The PDK used here is ASAP7 with modified .lib files: the timing, capacitance and power values were changed, while the .lef, .gds and wire RC files are unchanged. All results below are for the modified .lib, and differ from what the original PDK gives.

## src/rtl/ror_seq.sv

```systemverilog
// Sequential rotate-right unit: rotates one bit per clock,
// reports completion with a one-cycle done pulse.
module ror_seq #(
  parameter int WIDTH   = 32,
  parameter int SHAMT_W = 5
) (
  input  logic               clk,
  input  logic               clr,
  input  logic               start,
  input  logic [WIDTH-1:0]   Rb,
  input  logic [SHAMT_W-1:0] Rc,
  output logic [WIDTH-1:0]   Ra,
  output logic               busy,
  output logic               done
);

  typedef enum logic [1:0] {
    IDLE  = 2'd0,
    SHIFT = 2'd1,
    DONE  = 2'd2
  } state_t;

  state_t             state_q, state_d;
  logic [WIDTH-1:0]   work_q, work_d;
  logic [SHAMT_W-1:0] cnt_q, cnt_d;
  logic [WIDTH-1:0]   ra_q, ra_d;
  logic [WIDTH-1:0]   rot1;

  assign rot1 = {work_q[0], work_q[WIDTH-1:1]};

  always_ff @(posedge clk or posedge clr) begin
    if (clr) begin
      state_q <= IDLE;
      work_q  <= '0;
      cnt_q   <= '0;
      ra_q    <= '0;
    end else begin
      state_q <= state_d;
      work_q  <= work_d;
      cnt_q   <= cnt_d;
      ra_q    <= ra_d;
    end
  end

  always_comb begin
    state_d = state_q;
    work_d  = work_q;
    cnt_d   = cnt_q;
    ra_d    = ra_q;
    unique case (state_q)
      IDLE, DONE: begin
        state_d = IDLE;
        if (start) begin
          work_d = Rb;
          cnt_d  = Rc;
          // A zero amount skips SHIFT and publishes the operand as-is
          if (Rc == '0) begin
            state_d = DONE;
            ra_d    = Rb;
          end else begin
            state_d = SHIFT;
          end
        end
      end
      SHIFT: begin
        work_d = rot1;
        cnt_d  = cnt_q - 1'b1;
        if (cnt_q == SHAMT_W'(1)) begin
          state_d = DONE;
          ra_d    = rot1;
        end
      end
      default: state_d = IDLE;
    endcase
  end

  assign Ra   = ra_q;
  assign busy = (state_q == SHIFT);
  assign done = (state_q == DONE);

endmodule

```

## config.mk

```make
export PLATFORM = asap7
export DESIGN_NAME = ror_seq
export DESIGN_NICKNAME = d
export VERILOG_FILES = /design/src/rtl/ror_seq.sv
export SDC_FILE = /design/constraint.sdc
export NUM_CORES = 1
export LEC_CHECK = 0
export BC_NLDM_LIB_FILES = /design/modified/asap7sc7p5t_AO_RVT_FF_nldm_211120.lib /design/modified/asap7sc7p5t_INVBUF_RVT_FF_nldm_220122.lib /design/modified/asap7sc7p5t_OA_RVT_FF_nldm_211120.lib /design/modified/asap7sc7p5t_SIMPLE_RVT_FF_nldm_211120.lib /design/modified/asap7sc7p5t_SEQ_RVT_FF_nldm_220123.lib
export BUFFER_PORTS_ARGS = -buffer_cell BUFx3_ASAP7_75t_R
export CORE_MARGIN = 1
export CORE_UTILIZATION = 50
export CORNER = BC
export DETAILED_ROUTE_END_ITERATION = 10
export PLACE_DENSITY = 0.79
export SYNTH_ARGS = -nofsm -noshare
export SYNTH_HDL_FRONTEND = slang
export SYNTH_SLANG_ARGS = --single-unit
```

## constraint.sdc

```tcl
# times in ps, capacitances in fF
create_clock -name clk -period 310 [get_ports clk]
set_input_delay 62 -clock clk [delete_from_list [all_inputs] [get_ports clk]]
set_output_delay 62 -clock clk [all_outputs]
set_load 5 [all_outputs]
```

## asap7_excerpts/config.mk

```make
# Excerpt of asap7/config.mk
# The design's config.mk overrides what is set with ?=.
export DONT_USE_CELLS          = *x1p*_ASAP7* *xp*_ASAP7*
export DONT_USE_CELLS          += SDF* ICG*
export IO_PLACER_H             ?= M4
export IO_PLACER_V             ?= M5
export PLACE_DENSITY ?= 0.60
export MIN_ROUTING_LAYER       ?= M2
export MIN_CLK_ROUTING_LAYER   ?= M4
export MAX_ROUTING_LAYER       ?= M7
```

## asap7_excerpts/tech.lef

```lef
# Excerpt of asap7/lef/asap7_tech_1x_201209.lef
LAYER M2
  TYPE ROUTING ;
  DIRECTION HORIZONTAL ;
  WIDTH 0.018 ;
  PITCH 0.045 0.036 ;
END M2
LAYER M3
  TYPE ROUTING ;
  DIRECTION VERTICAL ;
  PITCH 0.036 ;
  WIDTH 0.018 ;
END M3
LAYER M4
  TYPE ROUTING ;
  DIRECTION HORIZONTAL ;
  PITCH 0.048 ;
  WIDTH 0.024 ;
END M4
LAYER M5
  TYPE ROUTING ;
  DIRECTION VERTICAL ;
  PITCH 0.048 ;
  WIDTH 0.024 ;
END M5
LAYER M6
  TYPE ROUTING ;
  DIRECTION HORIZONTAL ;
  PITCH 0.064 ;
  WIDTH 0.032 ;
END M6
LAYER M7
  TYPE ROUTING ;
  DIRECTION VERTICAL ;
  PITCH 0.064 ;
  WIDTH 0.032 ;
  TYPE ROUTING ;
  DIRECTION VERTICAL ;
END M7
# Excerpt of asap7/lef/asap7sc7p5t_28_R_1x_220121a.lef
SITE asap7sc7p5t
  CLASS CORE ;
  SIZE 0.054 BY 0.270 ;
END asap7sc7p5t
```

## asap7_excerpts/setRC.tcl

```tcl
# Excerpt of asap7/setRC.tcl
# kohm/um and fF/um, for estimates until the routed wires are extracted.
set_layer_rc -layer M2 -resistance 4.62311E-02 -capacitance 1.84542E-01
set_layer_rc -layer M3 -resistance 3.63251E-02 -capacitance 1.53955E-01
set_layer_rc -layer M4 -resistance 2.03083E-02 -capacitance 1.89434E-01
set_layer_rc -layer M5 -resistance 1.93005E-02 -capacitance 1.71593E-01
set_layer_rc -layer M6 -resistance 1.18619E-02 -capacitance 1.76146E-01
set_layer_rc -layer M7 -resistance 1.25311E-02 -capacitance 1.47030E-01
set_wire_rc -signal -resistance 3.23151E-02 -capacitance 1.73323E-01
set_wire_rc -clock -resistance 5.13971E-02 -capacitance 1.44549E-01
```

## asap7_excerpts/modified/cells.lib

```liberty
/* modified .lib: these are not the original PDK's values */
/* An excerpt, not the whole library; the values are the modified ones that the flow read. Cells:
   for some kinds of gate, the type with the most instances after synthesis of run 1. It also covers
   part of the worst setup path after layout of run 1. Delay tables are given for some arcs of that
   path, cut to the rows and columns near its slews and loads. The other tables are samples, cut to
   their first index points. Units and nominal conditions, the same in each file, are given once.
   Everything else is left out. */
/* /design/modified/asap7sc7p5t_AO_RVT_FF_nldm_211120.lib (modified) */
library (asap7sc7p5t_AO_RVT_FF_nldm_211120) {
  delay_model : table_lookup;
  capacitive_load_unit (1,ff);
  leakage_power_unit : "1pW";
  time_unit : "1ps";
  voltage_unit : "1V";
  nom_voltage : 0.77;
  lu_table_template (delay_template_7x7_x1) {
    variable_1 : input_net_transition;
    variable_2 : total_output_net_capacitance;
  }
  power_lut_template (power_template_7x7_x1) {
    variable_1 : input_transition_time;
    variable_2 : total_output_net_capacitance;
  }
  cell (AOI21x1_ASAP7_75t_R) {
    area : 0.11664;
    leakage_power () {
      value : 55.7469;
    }
    pin (Y) {
      direction : output;
      function : "(!A1 * !B) + (!A2 * !B)";
      max_capacitance : 23.04;
      timing () {
        related_pin : "A1";
        timing_sense : negative_unate;
        timing_type : combinational;
        cell_rise (delay_template_7x7_x1) {
          index_1 ("5, 10, 20");
          index_2 ("0.36, 0.72");
          values ( \
            "5.96814, 7.00437", \
            "6.90835, 8.06032", \
            "8.19471, 9.52115" \
          );
        }
      }
      internal_power () {
        related_pin : "B";
        when : "(!A1 * !A2)";
        rise_power (power_template_7x7_x1) {
          index_1 ("5, 10");
          index_2 ("0.36, 0.72, 1.44");
          values ( \
            "0.315056, 0.319695, 0.324515", \
            "0.309754, 0.312327, 0.316867" \
          );
        }
      }
    }
    pin (A1) {
      direction : input;
      capacitance : 1.43816;
    }
    pin (A2) {
      direction : input;
      capacitance : 1.26413;
    }
    pin (B) {
      direction : input;
      capacitance : 1.44028;
    }
  }
}
/* /design/modified/asap7sc7p5t_INVBUF_RVT_FF_nldm_220122.lib (modified) */
library (asap7sc7p5t_INVBUF_RVT_FF_nldm_211120) {
  lu_table_template (delay_template_7x7_x1) {
    variable_1 : input_net_transition;
    variable_2 : total_output_net_capacitance;
  }
  cell (BUFx2_ASAP7_75t_R) {
    area : 0.0729;
    leakage_power () {
      value : 41.7497;
    }
    pin (Y) {
      direction : output;
      function : "A";
      max_capacitance : 92.16;
    }
    pin (A) {
      direction : input;
      capacitance : 0.657828;
    }
  }
  cell (BUFx3_ASAP7_75t_R) {
    area : 0.08748;
    pin (Y) {
      direction : output;
      function : "A";
      max_capacitance : 92.16;
      timing () {
        related_pin : "A";
        timing_sense : positive_unate;
        timing_type : combinational;
        cell_rise (delay_template_7x7_x1) {
          index_1 ("5, 10, 20, 40, 80");
          index_2 ("1.44, 2.88, 5.76, 11.52, 23.04");
          values ( \
            "8.23536, 9.4222, 11.4796, 15.2531, 22.5537", \
            "9.32074, 10.4921, 12.5417, 16.3098, 23.6114", \
            "11.2361, 12.4215, 14.48, 18.2175, 25.5216", \
            "13.7719, 15.0012, 17.083, 20.886, 28.1577", \
            "17.0471, 18.3591, 20.4969, 24.3144, 31.6298" \
          );
        }
      }
    }
    pin (A) {
      direction : input;
      capacitance : 0.790605;
    }
  }
  cell (INVx1_ASAP7_75t_R) {
    area : 0.04374;
    leakage_power () {
      value : 16.3081;
    }
    pin (Y) {
      direction : output;
      function : "!A";
      max_capacitance : 46.08;
    }
    pin (A) {
      direction : input;
      capacitance : 0.629019;
    }
  }
  cell (INVx2_ASAP7_75t_R) {
    area : 0.05832;
    pin (Y) {
      direction : output;
      function : "!A";
      max_capacitance : 92.16;
      timing () {
        related_pin : "A";
        timing_sense : negative_unate;
        timing_type : combinational;
        cell_rise (delay_template_7x7_x1) {
          index_1 ("10, 20, 40");
          index_2 ("11.52, 23.04");
          values ( \
            "22.9585, 40.3906", \
            "26.9892, 44.3271", \
            "34.8949, 52.5604" \
          );
        }
      }
    }
    pin (A) {
      direction : input;
      capacitance : 1.21481;
    }
  }
}
/* /design/modified/asap7sc7p5t_OA_RVT_FF_nldm_211120.lib (modified) */
library (asap7sc7p5t_OA_RVT_FF_nldm_211120) {
  lu_table_template (delay_template_7x7_x1) {
    variable_1 : input_net_transition;
    variable_2 : total_output_net_capacitance;
  }
  power_lut_template (power_template_7x7_x1) {
    variable_1 : input_transition_time;
    variable_2 : total_output_net_capacitance;
  }
  cell (OA21x2_ASAP7_75t_R) {
    area : 0.10206;
    leakage_power () {
      value : 68.6679;
    }
    pin (Y) {
      direction : output;
      function : "(A1 * B) + (A2 * B)";
      max_capacitance : 92.16;
      timing () {
        related_pin : "A1";
        timing_sense : positive_unate;
        timing_type : combinational;
        cell_rise (delay_template_7x7_x1) {
          index_1 ("5, 10");
          index_2 ("1.44, 2.88, 5.76");
          values ( \
            "11.6773, 13.5666, 16.803", \
            "12.7684, 14.6582, 17.892" \
          );
        }
      }
      internal_power () {
        related_pin : "B";
        when : "(!A1 * A2)";
        rise_power (power_template_7x7_x1) {
          index_1 ("5, 10");
          index_2 ("1.44, 2.88");
          values ( \
            "0.172458, 0.180439", \
            "0.167772, 0.175223" \
          );
        }
      }
    }
    pin (A1) {
      direction : input;
      capacitance : 0.562705;
    }
    pin (A2) {
      direction : input;
      capacitance : 0.590126;
    }
    pin (B) {
      direction : input;
      capacitance : 0.579052;
    }
  }
}
/* /design/modified/asap7sc7p5t_SIMPLE_RVT_FF_nldm_211120.lib (modified) */
library (asap7sc7p5t_SIMPLE_RVT_FF_nldm_250407) {
  lu_table_template (delay_template_7x7) {
    variable_1 : input_net_transition;
    variable_2 : total_output_net_capacitance;
  }
  cell (AND2x2_ASAP7_75t_R) {
    area : 0.08748;
    cell_leakage_power : 37.4697;
    leakage_power () {
      value : 37.4697;
    }
    pin (Y) {
      direction : output;
      function : "(A * B)";
      max_capacitance : 92.16;
      timing () {
        related_pin : "A";
        timing_sense : positive_unate;
        timing_type : combinational;
        cell_rise (delay_template_7x7) {
          index_1 ("20, 40");
          index_2 ("1.44, 2.88");
          values ( \
            "14.4292, 16.5217", \
            "16.5138, 18.6477" \
          );
        }
      }
    }
    pin (A) {
      direction : input;
      capacitance : 0.458077;
    }
    pin (B) {
      direction : input;
      capacitance : 0.467379;
    }
  }
  cell (NAND2x1_ASAP7_75t_R) {
    area : 0.08748;
    cell_leakage_power : 27.7487;
    leakage_power () {
      value : 27.7487;
    }
    pin (Y) {
      direction : output;
      function : "(!A) + (!B)";
      max_capacitance : 46.08;
      timing () {
        related_pin : "A";
        timing_sense : negative_unate;
        timing_type : combinational;
        cell_rise (delay_template_7x7) {
          index_1 ("5, 10, 20");
          index_2 ("0.72, 1.44");
          values ( \
            "7.13454, 8.97662", \
            "8.64246, 10.4955", \
            "11.3108, 13.5156" \
          );
        }
      }
    }
    pin (A) {
      direction : input;
      capacitance : 1.11135;
    }
    pin (B) {
      direction : input;
      capacitance : 1.11297;
    }
  }
  cell (NOR2x2_ASAP7_75t_R) {
    area : 0.1458;
    cell_leakage_power : 67.8937;
    leakage_power () {
      value : 67.8937;
    }
    pin (Y) {
      direction : output;
      function : "(!A * !B)";
      max_capacitance : 92.16;
      timing () {
        related_pin : "A";
        timing_sense : negative_unate;
        timing_type : combinational;
        cell_rise (delay_template_7x7) {
          index_1 ("5, 10, 20");
          index_2 ("1.44, 2.88");
          values ( \
            "5.46376, 7.00632", \
            "6.4252, 8.02144", \
            "7.6667, 9.57608" \
          );
        }
      }
    }
    pin (A) {
      direction : input;
      capacitance : 1.83423;
    }
    pin (B) {
      direction : input;
      capacitance : 1.93712;
    }
  }
  cell (OR3x1_ASAP7_75t_R) {
    area : 0.08748;
    cell_leakage_power : 52.4208;
    leakage_power () {
      value : 52.4208;
    }
    pin (Y) {
      direction : output;
      function : "(A) + (B) + (C)";
      max_capacitance : 46.08;
      timing () {
        related_pin : "A";
        timing_sense : positive_unate;
        timing_type : combinational;
        cell_rise (delay_template_7x7) {
          index_1 ("5, 10");
          index_2 ("0.72, 1.44, 2.88");
          values ( \
            "8.18813, 9.8942, 13.092", \
            "9.3416, 11.0498, 14.2537" \
          );
        }
      }
    }
    pin (A) {
      direction : input;
      capacitance : 0.810582;
    }
    pin (B) {
      direction : input;
      capacitance : 0.760352;
    }
    pin (C) {
      direction : input;
      capacitance : 0.801372;
    }
  }
  cell (TIEHIx1_ASAP7_75t_R) {
    area : 0.04374;
    cell_leakage_power : 0.475665;
    leakage_power () {
      value : 0.475665;
    }
    pin (H) {
      direction : output;
      function : "1";
    }
  }
}
/* /design/modified/asap7sc7p5t_SEQ_RVT_FF_nldm_220123.lib (modified) */
library (asap7sc7p5t_SEQ_RVT_FF_nldm_220123) {
  lu_table_template (delay_template_7x7) {
    variable_1 : input_net_transition;
    variable_2 : total_output_net_capacitance;
  }
  power_lut_template (passive_power_template_7x1) {
    variable_1 : input_transition_time;
  }
  cell (DFFASRHQNx1_ASAP7_75t_R) {
    area : 0.37908;
    leakage_power () {
      value : 97.2422;
    }
    pin (QN) {
      direction : output;
      function : "IQN";
      max_capacitance : 46.08;
      timing () {
        related_pin : "CLK";
        timing_sense : non_unate;
        timing_type : rising_edge;
        cell_fall (delay_template_7x7) {
          index_1 ("5, 10, 20, 40");
          index_2 ("1.44, 2.88, 5.76, 11.52");
          values ( \
            "45.698, 52.835, 63.7206, 81.276", \
            "47.435, 54.5728, 65.4551, 83.0099", \
            "50.5945, 57.742, 68.6249, 86.1766", \
            "55.2804, 62.4175, 73.3092, 90.8717" \
          );
        }
      }
    }
    pin (CLK) {
      direction : input;
      capacitance : 0.583656;
      internal_power () {
        when : "(!D * !RESETN * !SETN * !QN)";
        rise_power (passive_power_template_7x1) {
          index_1 ("5, 10");
          values ( \
            "0.26091, 0.257135" \
          );
        }
      }
    }
    pin (D) {
      direction : input;
      capacitance : 0.723178;
    }
    pin (RESETN) {
      direction : input;
      capacitance : 0.931374;
    }
    pin (SETN) {
      direction : input;
      capacitance : 1.35077;
    }
    ff (IQN,IQNN) {
      clear : "!SETN";
      clocked_on : "CLK";
      next_state : "!D";
      preset : "!RESETN";
    }
  }
}
```

(results with the modified .lib)
# After elaboration in Yosys (flattened, before gate mapping)
# Cells that the tools add are included.
# Widths: inputs -> output; s select.
# op_classes
mux,12
n_addsub,1
eq_ne,6
reduce_logical,6
# ops
operator,count
$mux 32,4
$pmux 32 s2,2
$pmux 5 s2,1
$mux 2,3
$eq 5x1->1 const B,1
$logic_not 5->1,1
$mux 5,1
$sub 5x1->5 const B,1
$ne 2x2->1 const B,2
$pmux 2 s2,1
$reduce_and 4->1,1
$eq 2x1->1 const B,1
$eq 2x2->1 const B,1
$logic_not 2->1,1
$ne 2x1->1 const B,1
$reduce_and 2->1,1
$reduce_bool 2->1,1
$reduce_or 2->1,1
# word_totals
register_bits,71
elab_cells,29
output_inout_bits,34
in_bits,40

# Depth between registers and ports, before layout
# Gate-level depths: netlist of run 1.
# logic_depth
word_depth,4
depth_mapped,6
depth_no_buf,4

# Worst setup path after synthesis of run 1
# No wires, ideal clock.
# synth_path
path_type,register to register
start,reg cnt_q[1]
end,reg ra_q[31] (netlist: Ra[31])
period_less_slack_ps,177.4
n_path_buf,1
setup_time_ps,16.9
path_stages_with_launch,6
t_required_ps,293.1
path_slack_ps,132.6
arrival_time_ps,160.4
cell_sequence,DFFASRHQNx1 > AND4x1 > AOI211x1 > BUFx2 > OA21x2 > AOI21x1
# synth_between
elab_chain_len,3
# synth_lines
item,line,rtl
from (decl),25,"logic [SHAMT_W-1:0] cnt_q, cnt_d;"
from (signal assigned),40,cnt_q <= cnt_d;
$eq 5x1->1,68,if (cnt_q == SHAMT_W'(1)) begin
$ne 2x1->1 (no source line),-,
$reduce_and 4->1 (no source line),-,
to (signal assigned),41,ra_q <= ra_d;
to (decl),26,"logic [WIDTH-1:0] ra_q, ra_d;"
# Every way passes these cells.
# A chain may end at the register's enable or synchronous reset.

# Worst setup path in the final report of run 1
# layout_path
start,reg state_q[1]
end,out done
# layout_between
elab_chain_len,1
# layout_lines
item,line,rtl
from (decl),23,"state_t state_q, state_d;"
from (signal assigned),38,state_q <= state_d;
$eq 2x2->1,79,assign done = (state_q == DONE);
to (decl),14,output logic done
# Every way passes these cells.

# Use of the excerpt's cells after synthesis of run 1
# synth_cell_usage
lib_cell,count,area_um2
INVx1,72,3.149
DFFASRHQNx1,71,26.915
AOI21x1,65,7.582
OA21x2,65,6.634
AND2x2,35,3.062
OR3x1,32,2.799
BUFx2,24,1.750
BUFx3,3,0.262
NAND2x1,3,0.262
INVx2,2,0.117
NOR2x2,1,0.146
TIEHIx1,1,0.044
other types (10),24,3.047
all cells,398,55.768

# Cell delays on the worst setup path of the routed design of run 1
# With extracted wires. A load is pins plus wire; the timer also models wire resistance, so a delay can differ from the table's value at that load.
# layout_path_start
path_type,register to output
launch_clock_arrival_ps,33.7
# layout_path_arcs
lib_cell,arc,edges,input_wire_delay_ps,in_slew_ps,load_fF,cell_delay_ps
DFFASRHQNx1,CLK to QN,rise to fall,0.0,19.6,3.41,59.5
INVx2,A to Y,fall to rise,0.2,34.1,16.59,37.9
BUFx3,A to Y,rise to rise,6.2,69.0,18.61,26.6
AND2x2,A to Y,rise to rise,3.4,32.8,1.05,15.2
BUFx3,A to Y,rise to rise,0.1,7.1,5.15,11.3
# layout_path_end
arrival_time_ps,194.5
t_required_ps,248.0
path_slack_ps,53.5

(results with the modified .lib)
==> metrics.md, run 1 <==
| Metric | Value |
|---|---|
| Top FF cell, synth | `DFFASRHQNx1` |
| Die W | `12.56 um` |
| Clk Latency, worst-skew pair | `roughly 34 ps` |
| Adder-cell share of the synthesized area | `0%` |
| Core area | `roughly 110 sq um` |
| DRT antenna net count | `0` |
| Setup Skew | `2.918 ps` |
| Clk Tree Root Cell | `BUFx2` |
| CTS resizes | `0` |
| Worst Path Buf+Inv | `3` |
| Crit path launch type | `flip-flop` |
| Post-detail-place hpwl | `roughly 730 um` |
| Port-buffer cells | `73` |
| Max-cap violations | `0` |
| Critical path class | `flip-flop to output port` |
| Compound-cell area share of the yosys netlist | `roughly 28%` |
| Min cycle time layout | `256.5 ps` |
| Max Fclk | `3898 MHz` |
| Avg Vias per Cell | `6.478` |
| Worst-margin pin slew | `around 140 ps` |
| VDD IR max | `0.009201 V` |
| Avg WL per Cell | `1.752 um` |
| Commonest cells post-synth | `INVx1, DFFASRHQNx1, AOI21x1, OA21x2, AND2x2` |
| Global-route wire length before repair | `1810 um` |
| Synth async-reset ratio | `100.0%` |
| Clock power frac | `8.9%` |
| I/O pin total | `74` |
| Total track usage | `8.570%` |
| Syn Area/Cell | `0.1401 sq um` |
| Initial DRC Count | `69` |
| Global-route M3 utilization | `16.54%` |
| Worst slew margin | `56.77%` |
| P&R area growth vs syn | `19.55%` |
| Run status | `finished clean` |
| # Post-CTS Setup Buffers | `0` |
| Clk sinks | `71` |
| ANT cells | `0` |
| Yosys Warn Count | `1` |
| Combinational fraction of design power | `63.4%` |
| Largest net degree at the start of global routing | `41` |
| Xor and xnor area share after synthesis | `0%` |
| Vias | `3945` |
| Drt total wl | `1067 um` |
| Synth Register Bits | `between 70 and 80` |
| Leakage power | `17.49 nW` |
| Sequential element share of the synthesized area | `48.26%` |
| Global route overflow | `0` |
| DR DRC count | `0` |
| CP Capture Type | `output port` |
| Area share of and/or/nand/nor cells after synthesis | `12.31%` |
| Distinct cells, synth | `22` |
| Vias in the first global route | `roughly 3900` |
| Internal Pwr Total | `1.083 mW` |
| Final Wtd Congestion | `a little over 0.5` |
| Worst path top cell family by delay | `buffers and inverters` |
| Slew Limit Fails | `0` |
| WP data required | `248 ps` |
| Synth top area cells | `DFFASRHQNx1, AOI21x1, OA21x2` |
| Top-area cell type share of the netlist area | `48.26%` |
| Crit-path most repeated cell | `BUFx3` |
| Die H | `approximately 13 um` |
| Initial Util | `51.62%` |
| Fraction of layout instances using a drive strength above 1 | `a little under two fifths` |
| GRT M2 Usage | `19.90%` |
| Setup TNS | `0 ps` |
| Largest stage delay, worst path | `59 ps` |
| Hold WC Path Type | `input port to flip-flop` |
| Slowest CP cell | `DFFASRHQNx1` |
| Most common cell in the synthesized netlist | `INVx1` |
| # setup viols final | `0` |
| Sequential Power Share | `between 20% and 30%` |
| Sw Ratio | `50.65%` |
| TritonCTS Buffers | `9` |
| NetSw | `1.112 mW` |
| Crit-path cells | `INVx2 -> BUFx3 -> AND2x2 -> BUFx3` |
| Synth area leader | `DFFASRHQNx1` |
| Clock Path Buffers | `2` |
| Hold_buf cts | `0` |
| RSZ-0062 raised after global routing | `no` |
| Layer with the highest usage | `M2` |
| Post-Syn Area | `55.77 sq um` |
| Power per cell area | `32920 nW/um^2` |
| Routing usage on M4 | `2.712%` |
| Fin. Hold Viols | `0` |
| Row count | `38` |
| Largest family of logic cells by synthesized area | `compound AO/OA/AOI/OAI gates` |
| Clock transition at path regs | `between 15 and 20 ps` |
| Synth Instances | `398` |
| Final total power | `2.195 mW` |
| CTS tree | `done` |
| Fin nets | `569` |
| Fin crit share | `roughly 83%` |
| Die area | `157.8 sq um` |
| CTS H-tree depth | `3` |
| Critical-path maximum fanout | `20` |
| Worst EP arrival | `around 190 ps` |
| Drt first pass iters | `3` |
per-stage QoR:
stage | area, sq um | hold slack (ps) | util, % | worst slack (ps) | cells
global placement | 65.38 | 48.06 | 60.51 | 77.55 | 594
detailed placement | 65.38 | 48.09 | 60.51 | 70.64 | 594
floorplan | 58.83 | 46.67 | - | 77.99 | 468
CTS | 66.67 | 37.05 | 61.71 | 57.23 | 609
finish | 66.67 | 37.50 | 61.71 | 53.47 | 609
global route | 66.67 | 35.52 | 61.71 | 49.72 | 609
area by class of cell:
| type | count | area (sq um) |
|---|---|---|
| repair buffers | 80 | 7.115 |
| inverters | 74 | 3.281 |
| flip-flops and latches | 71 | 26.91 |
| clock buffers | 10 | 0.9769 |
| tie cells | 71 | 3.106 |
| multi-input cells | 222 | 22.74 |
| fillers | 603 | 41.36 |
| well taps | 76 | 2.216 |
| clock inverters | 5 | 0.3208 |
kinds of logic (layout without fill, tap and decap cells):
group | after synthesis | count (layout)
compound gates | 145 | 145
simple gates | 77 | 77
buf+inv | 104 | 169
flops | 71 | 71
other cells | 1 | 71
worst register-to-register path: cells and delay by family (launching register included):
| family | cells | stage delay, ps |
|---|---|---|
| compound gates | 2 | 62 |
| flops | 1 | 59 |
| simple gates | 1 | 42 |
| buf+inv | 2 | 63 |
path summary, 6_finish.rpt:
check / start / to / slack, ps / cells after the start
max: state_q[1]$_DFFE_PP0P_ / done / 53 / 4
min: Rc[4] / cnt_q[4]$_DFFE_PP0P_ / 38 / 2
max reg2reg: state_q[1]$_DFFE_PP0P_ / Ra[20]$_DFFE_PP0P_ / 69 / 5
min reg2reg: Ra[15]$_DFFE_PP0P_ / Ra[15]$_DFFE_PP0P_ / 48 / 2
max in group asynchronous: clr / work_q[25]$_DFFE_PP0P_ / 194 / 3
min in group asynchronous: clr / Ra[9]$_DFFE_PP0P_ / 46 / 2
registers in the layout, indices dropped and copies added, names as in the netlist:
| signal | count |
|---|---|
| Ra | 32 |
| work_q | 32 |
| cnt_q | 5 |
| state_q | 2 |
placed cells by master, fill, tap and decap left out, types with 8 or more instances in the layout:
master / count
BUFx2: 9
INVx1: 71
AO21x1: 8
OR3x1: 32
AND2x2: 35
DFFASRHQNx1: 71
OA21x2: 65
BUFx3: 78
TIEHIx1: 71
AOI21x1: 65
power groups by stage:
stage | clock [mW] | combinational, mW | sequential [mW]
after floorplan | 0 | 1.26 | 0.596
after global placement | 0 | 1.38 | 0.614
after detailed placement | 0 | 1.39 | 0.619
after CTS | 0.198 | 1.40 | 0.609
after global routing | 0.207 | 1.46 | 0.621
final | 0.195 | 1.39 | 0.608
metal layers:
| layer | routed length [um] | part of all wire (%) |
|---|---|---|
| M5 | 38 | 3.6 |
| M3 | 516 | 48 |
| M7 | 0 | 0 |
| M2 | 399 | 37 |
| M4 | 113 | 11 |
| M6 | 0 | 0 |
No activity file was read; power rests on OpenSTA's default activity.
==> run 2, diff against run 1 <==
Settings changed: PLACE_DENSITY 0.79 to 0.81.
Clock period 310 ps to 222 ps, I/O delays scaled along.
(results with the modified .lib)
==> metrics.md, run 2 (same netlist as run 1, synthesis figures left out) <==
| Metric | Value |
|---|---|
| Die area | `157.8 sq um` |
| Initial DRC Count | `68` |
| DRT antenna net count | `0` |
| Fin crit share | `94.13%` |
| ANT cells | `0` |
| Clk Tree Root Cell | `BUFx2` |
| Routed length on M2 | `approximately 380 um` |
| P&R area growth vs syn | `20.21%` |
| WP data required | `178 ps` |
| Global route overflow | `0` |
| CTS tree | `done` |
| Leakage power | `~18 nW` |
| Power per cell area | `45760 nW/um^2` |
| Clock transition at path regs | `19 ps` |
| Initial Util | `about half` |
| Final WS setup | `around 13 ps` |
| Setup Skew | `3.194 ps` |
| Routed wl M3 | `537 um` |
| Max-cap violations | `0` |
| Placed cell count | `~600` |
| Post-detail-place hpwl | `761.4 um` |
| Avg WL per Cell | `1.768 um` |
| Most frequent cells in the layout | `BUFx3, INVx1, DFFASRHQNx1, TIEHIx1` |
| Final Wtd Congestion | `about 0.53` |
| Design area | `approximately 67 sq um` |
| Critical-path maximum fanout | `23` |
| Setup WS pre-CTS | `32.98 ps` |
| Clock Path Buffers | `2` |
| # setup viols final | `0` |
| Most common cell after layout, fill and taps aside | `BUFx3` |
| VDD IR max | `0.01354 V` |
| CTS H-tree depth | `3` |
| Hold_buf cts | `0` |
| Hold WC Path Type | `input port to async pin` |
| Drt first pass iters | `2` |
| Worst-margin pin slew | `78.89 ps` |
| Max Fclk | `4785 MHz` |
| Clk sinks | `just over 70` |
| CP Capture Type | `output port` |
| DR DRC count | `0` |
| # Post-CTS Setup Buffers | `0` |
| Die H | `12.56 um` |
| Worst EP arrival | `approximately 160 ps` |
| RSZ-0062 raised after global routing | `no` |
| Drt total wl | `1091 um` |
| Reg2reg path depth | `6` |
| M4 WL | `125 um` |
| Final total power | `about 3.1 mW` |
| Clk Latency, worst-skew pair | `33 ps` |
| Crit path launch type | `flip-flop` |
| CTS resizes | `0` |
| Total track usage | `8.648%` |
| Critical path class | `flip-flop to output port` |
| Global-route wire length before repair | `1815 um` |
| Worst slew margin | `75.35%` |
| Avg Vias per Cell | `6.502` |
| Final instance count without filler cells | `617` |
| TritonCTS Buffers | `9` |
| Die W | `12.56 um` |
| Row count | `38` |
| Vias in the first global route | `a little under 4000` |
| Min cycle time layout | `209.0 ps` |
| Port-buffer cells | `73` |
| Fin. Hold Viols | `0` |
| I/O pin total | `74` |
| Run status | `finished clean` |
| Fin nets | `578` |
| Vias | `around 4000` |
| Post-placement cell area | `65.93 sq um` |
| Setup TNS | `0 ps` |
| Core area | `around 110 sq um` |
| Slew Limit Fails | `0` |
| Fraction of layout instances using a drive strength above 1 | `a little under two fifths` |
| Largest net degree at the start of global routing | `55` |
==> run 2: cell count changes in the layout (fill, tap and decap cells not counted), sizes merged <==
cell	before	now
BUF	90	98
==> run 2: worst max-delay path, cell delays in order, from the launching register on <==
cell and delay, ps:
DFFASRHQNx1 60, INVx2 18, BUFx3 23, AND2x2 16, BUFx3 11
==> run 2: metal layers <==
layer	global-route usage [%]	vias to the layer above	share of wire [%]
M1	-	1498	-
M5	3.461	0	3.9
M6	0	0	0
M2	19.31	2153	35
M7	0	-	0
M3	17.30	313	49
M4	2.441	48	11
==> run 2: cell type report <==
type | instances | area (sq um)
clock inverter | 5 | 0.2770
multi-input combinational | 222 | 22.74
clock buffer | 9 | 0.6561
tap | 76 | 2.216
fill | 628 | 41.00
timing repair buffer | 89 | 7.844
inverter | 74 | 3.281
sequential | 71 | 26.91
tie | 71 | 3.106
==> run 2: worst paths after layout <==
check                                       start              endpoint  slack [ps]
min in group clk                            Rc[4]  cnt_q[4]$_DFFE_PP0P_          22
hold reg to reg                Ra[12]$_DFFE_PP0P_    Ra[12]$_DFFE_PP0P_          48
setup / recovery           state_q[1]$_DFFE_PP0P_                  done          13
hold / removal                                clr     Ra[9]$_DFFE_PP0P_          17
setup reg to reg             cnt_q[1]$_DFFE_PP0P_    Ra[23]$_DFFE_PP0P_          27
max in group asynchronous                     clr  cnt_q[0]$_DFFE_PP0P_         146
==> run 2: stage by stage <==
step | utilization, % | hold slack (ps)
final | 62.05 | 17.43
after global routing | 62.05 | 15.87
after CTS | 61.89 | 16.64
after detailed placement | 61.03 | 48.32
after global placement | 61.03 | 48.08
after floorplan | - | 46.67
==> run 2: power breakdown <==
group	total, mW	internal (mW)	switching (mW)
clock	0.227	0.0497	0.178
combinational	2.00	0.759	1.24
sequential	0.841	0.696	0.146
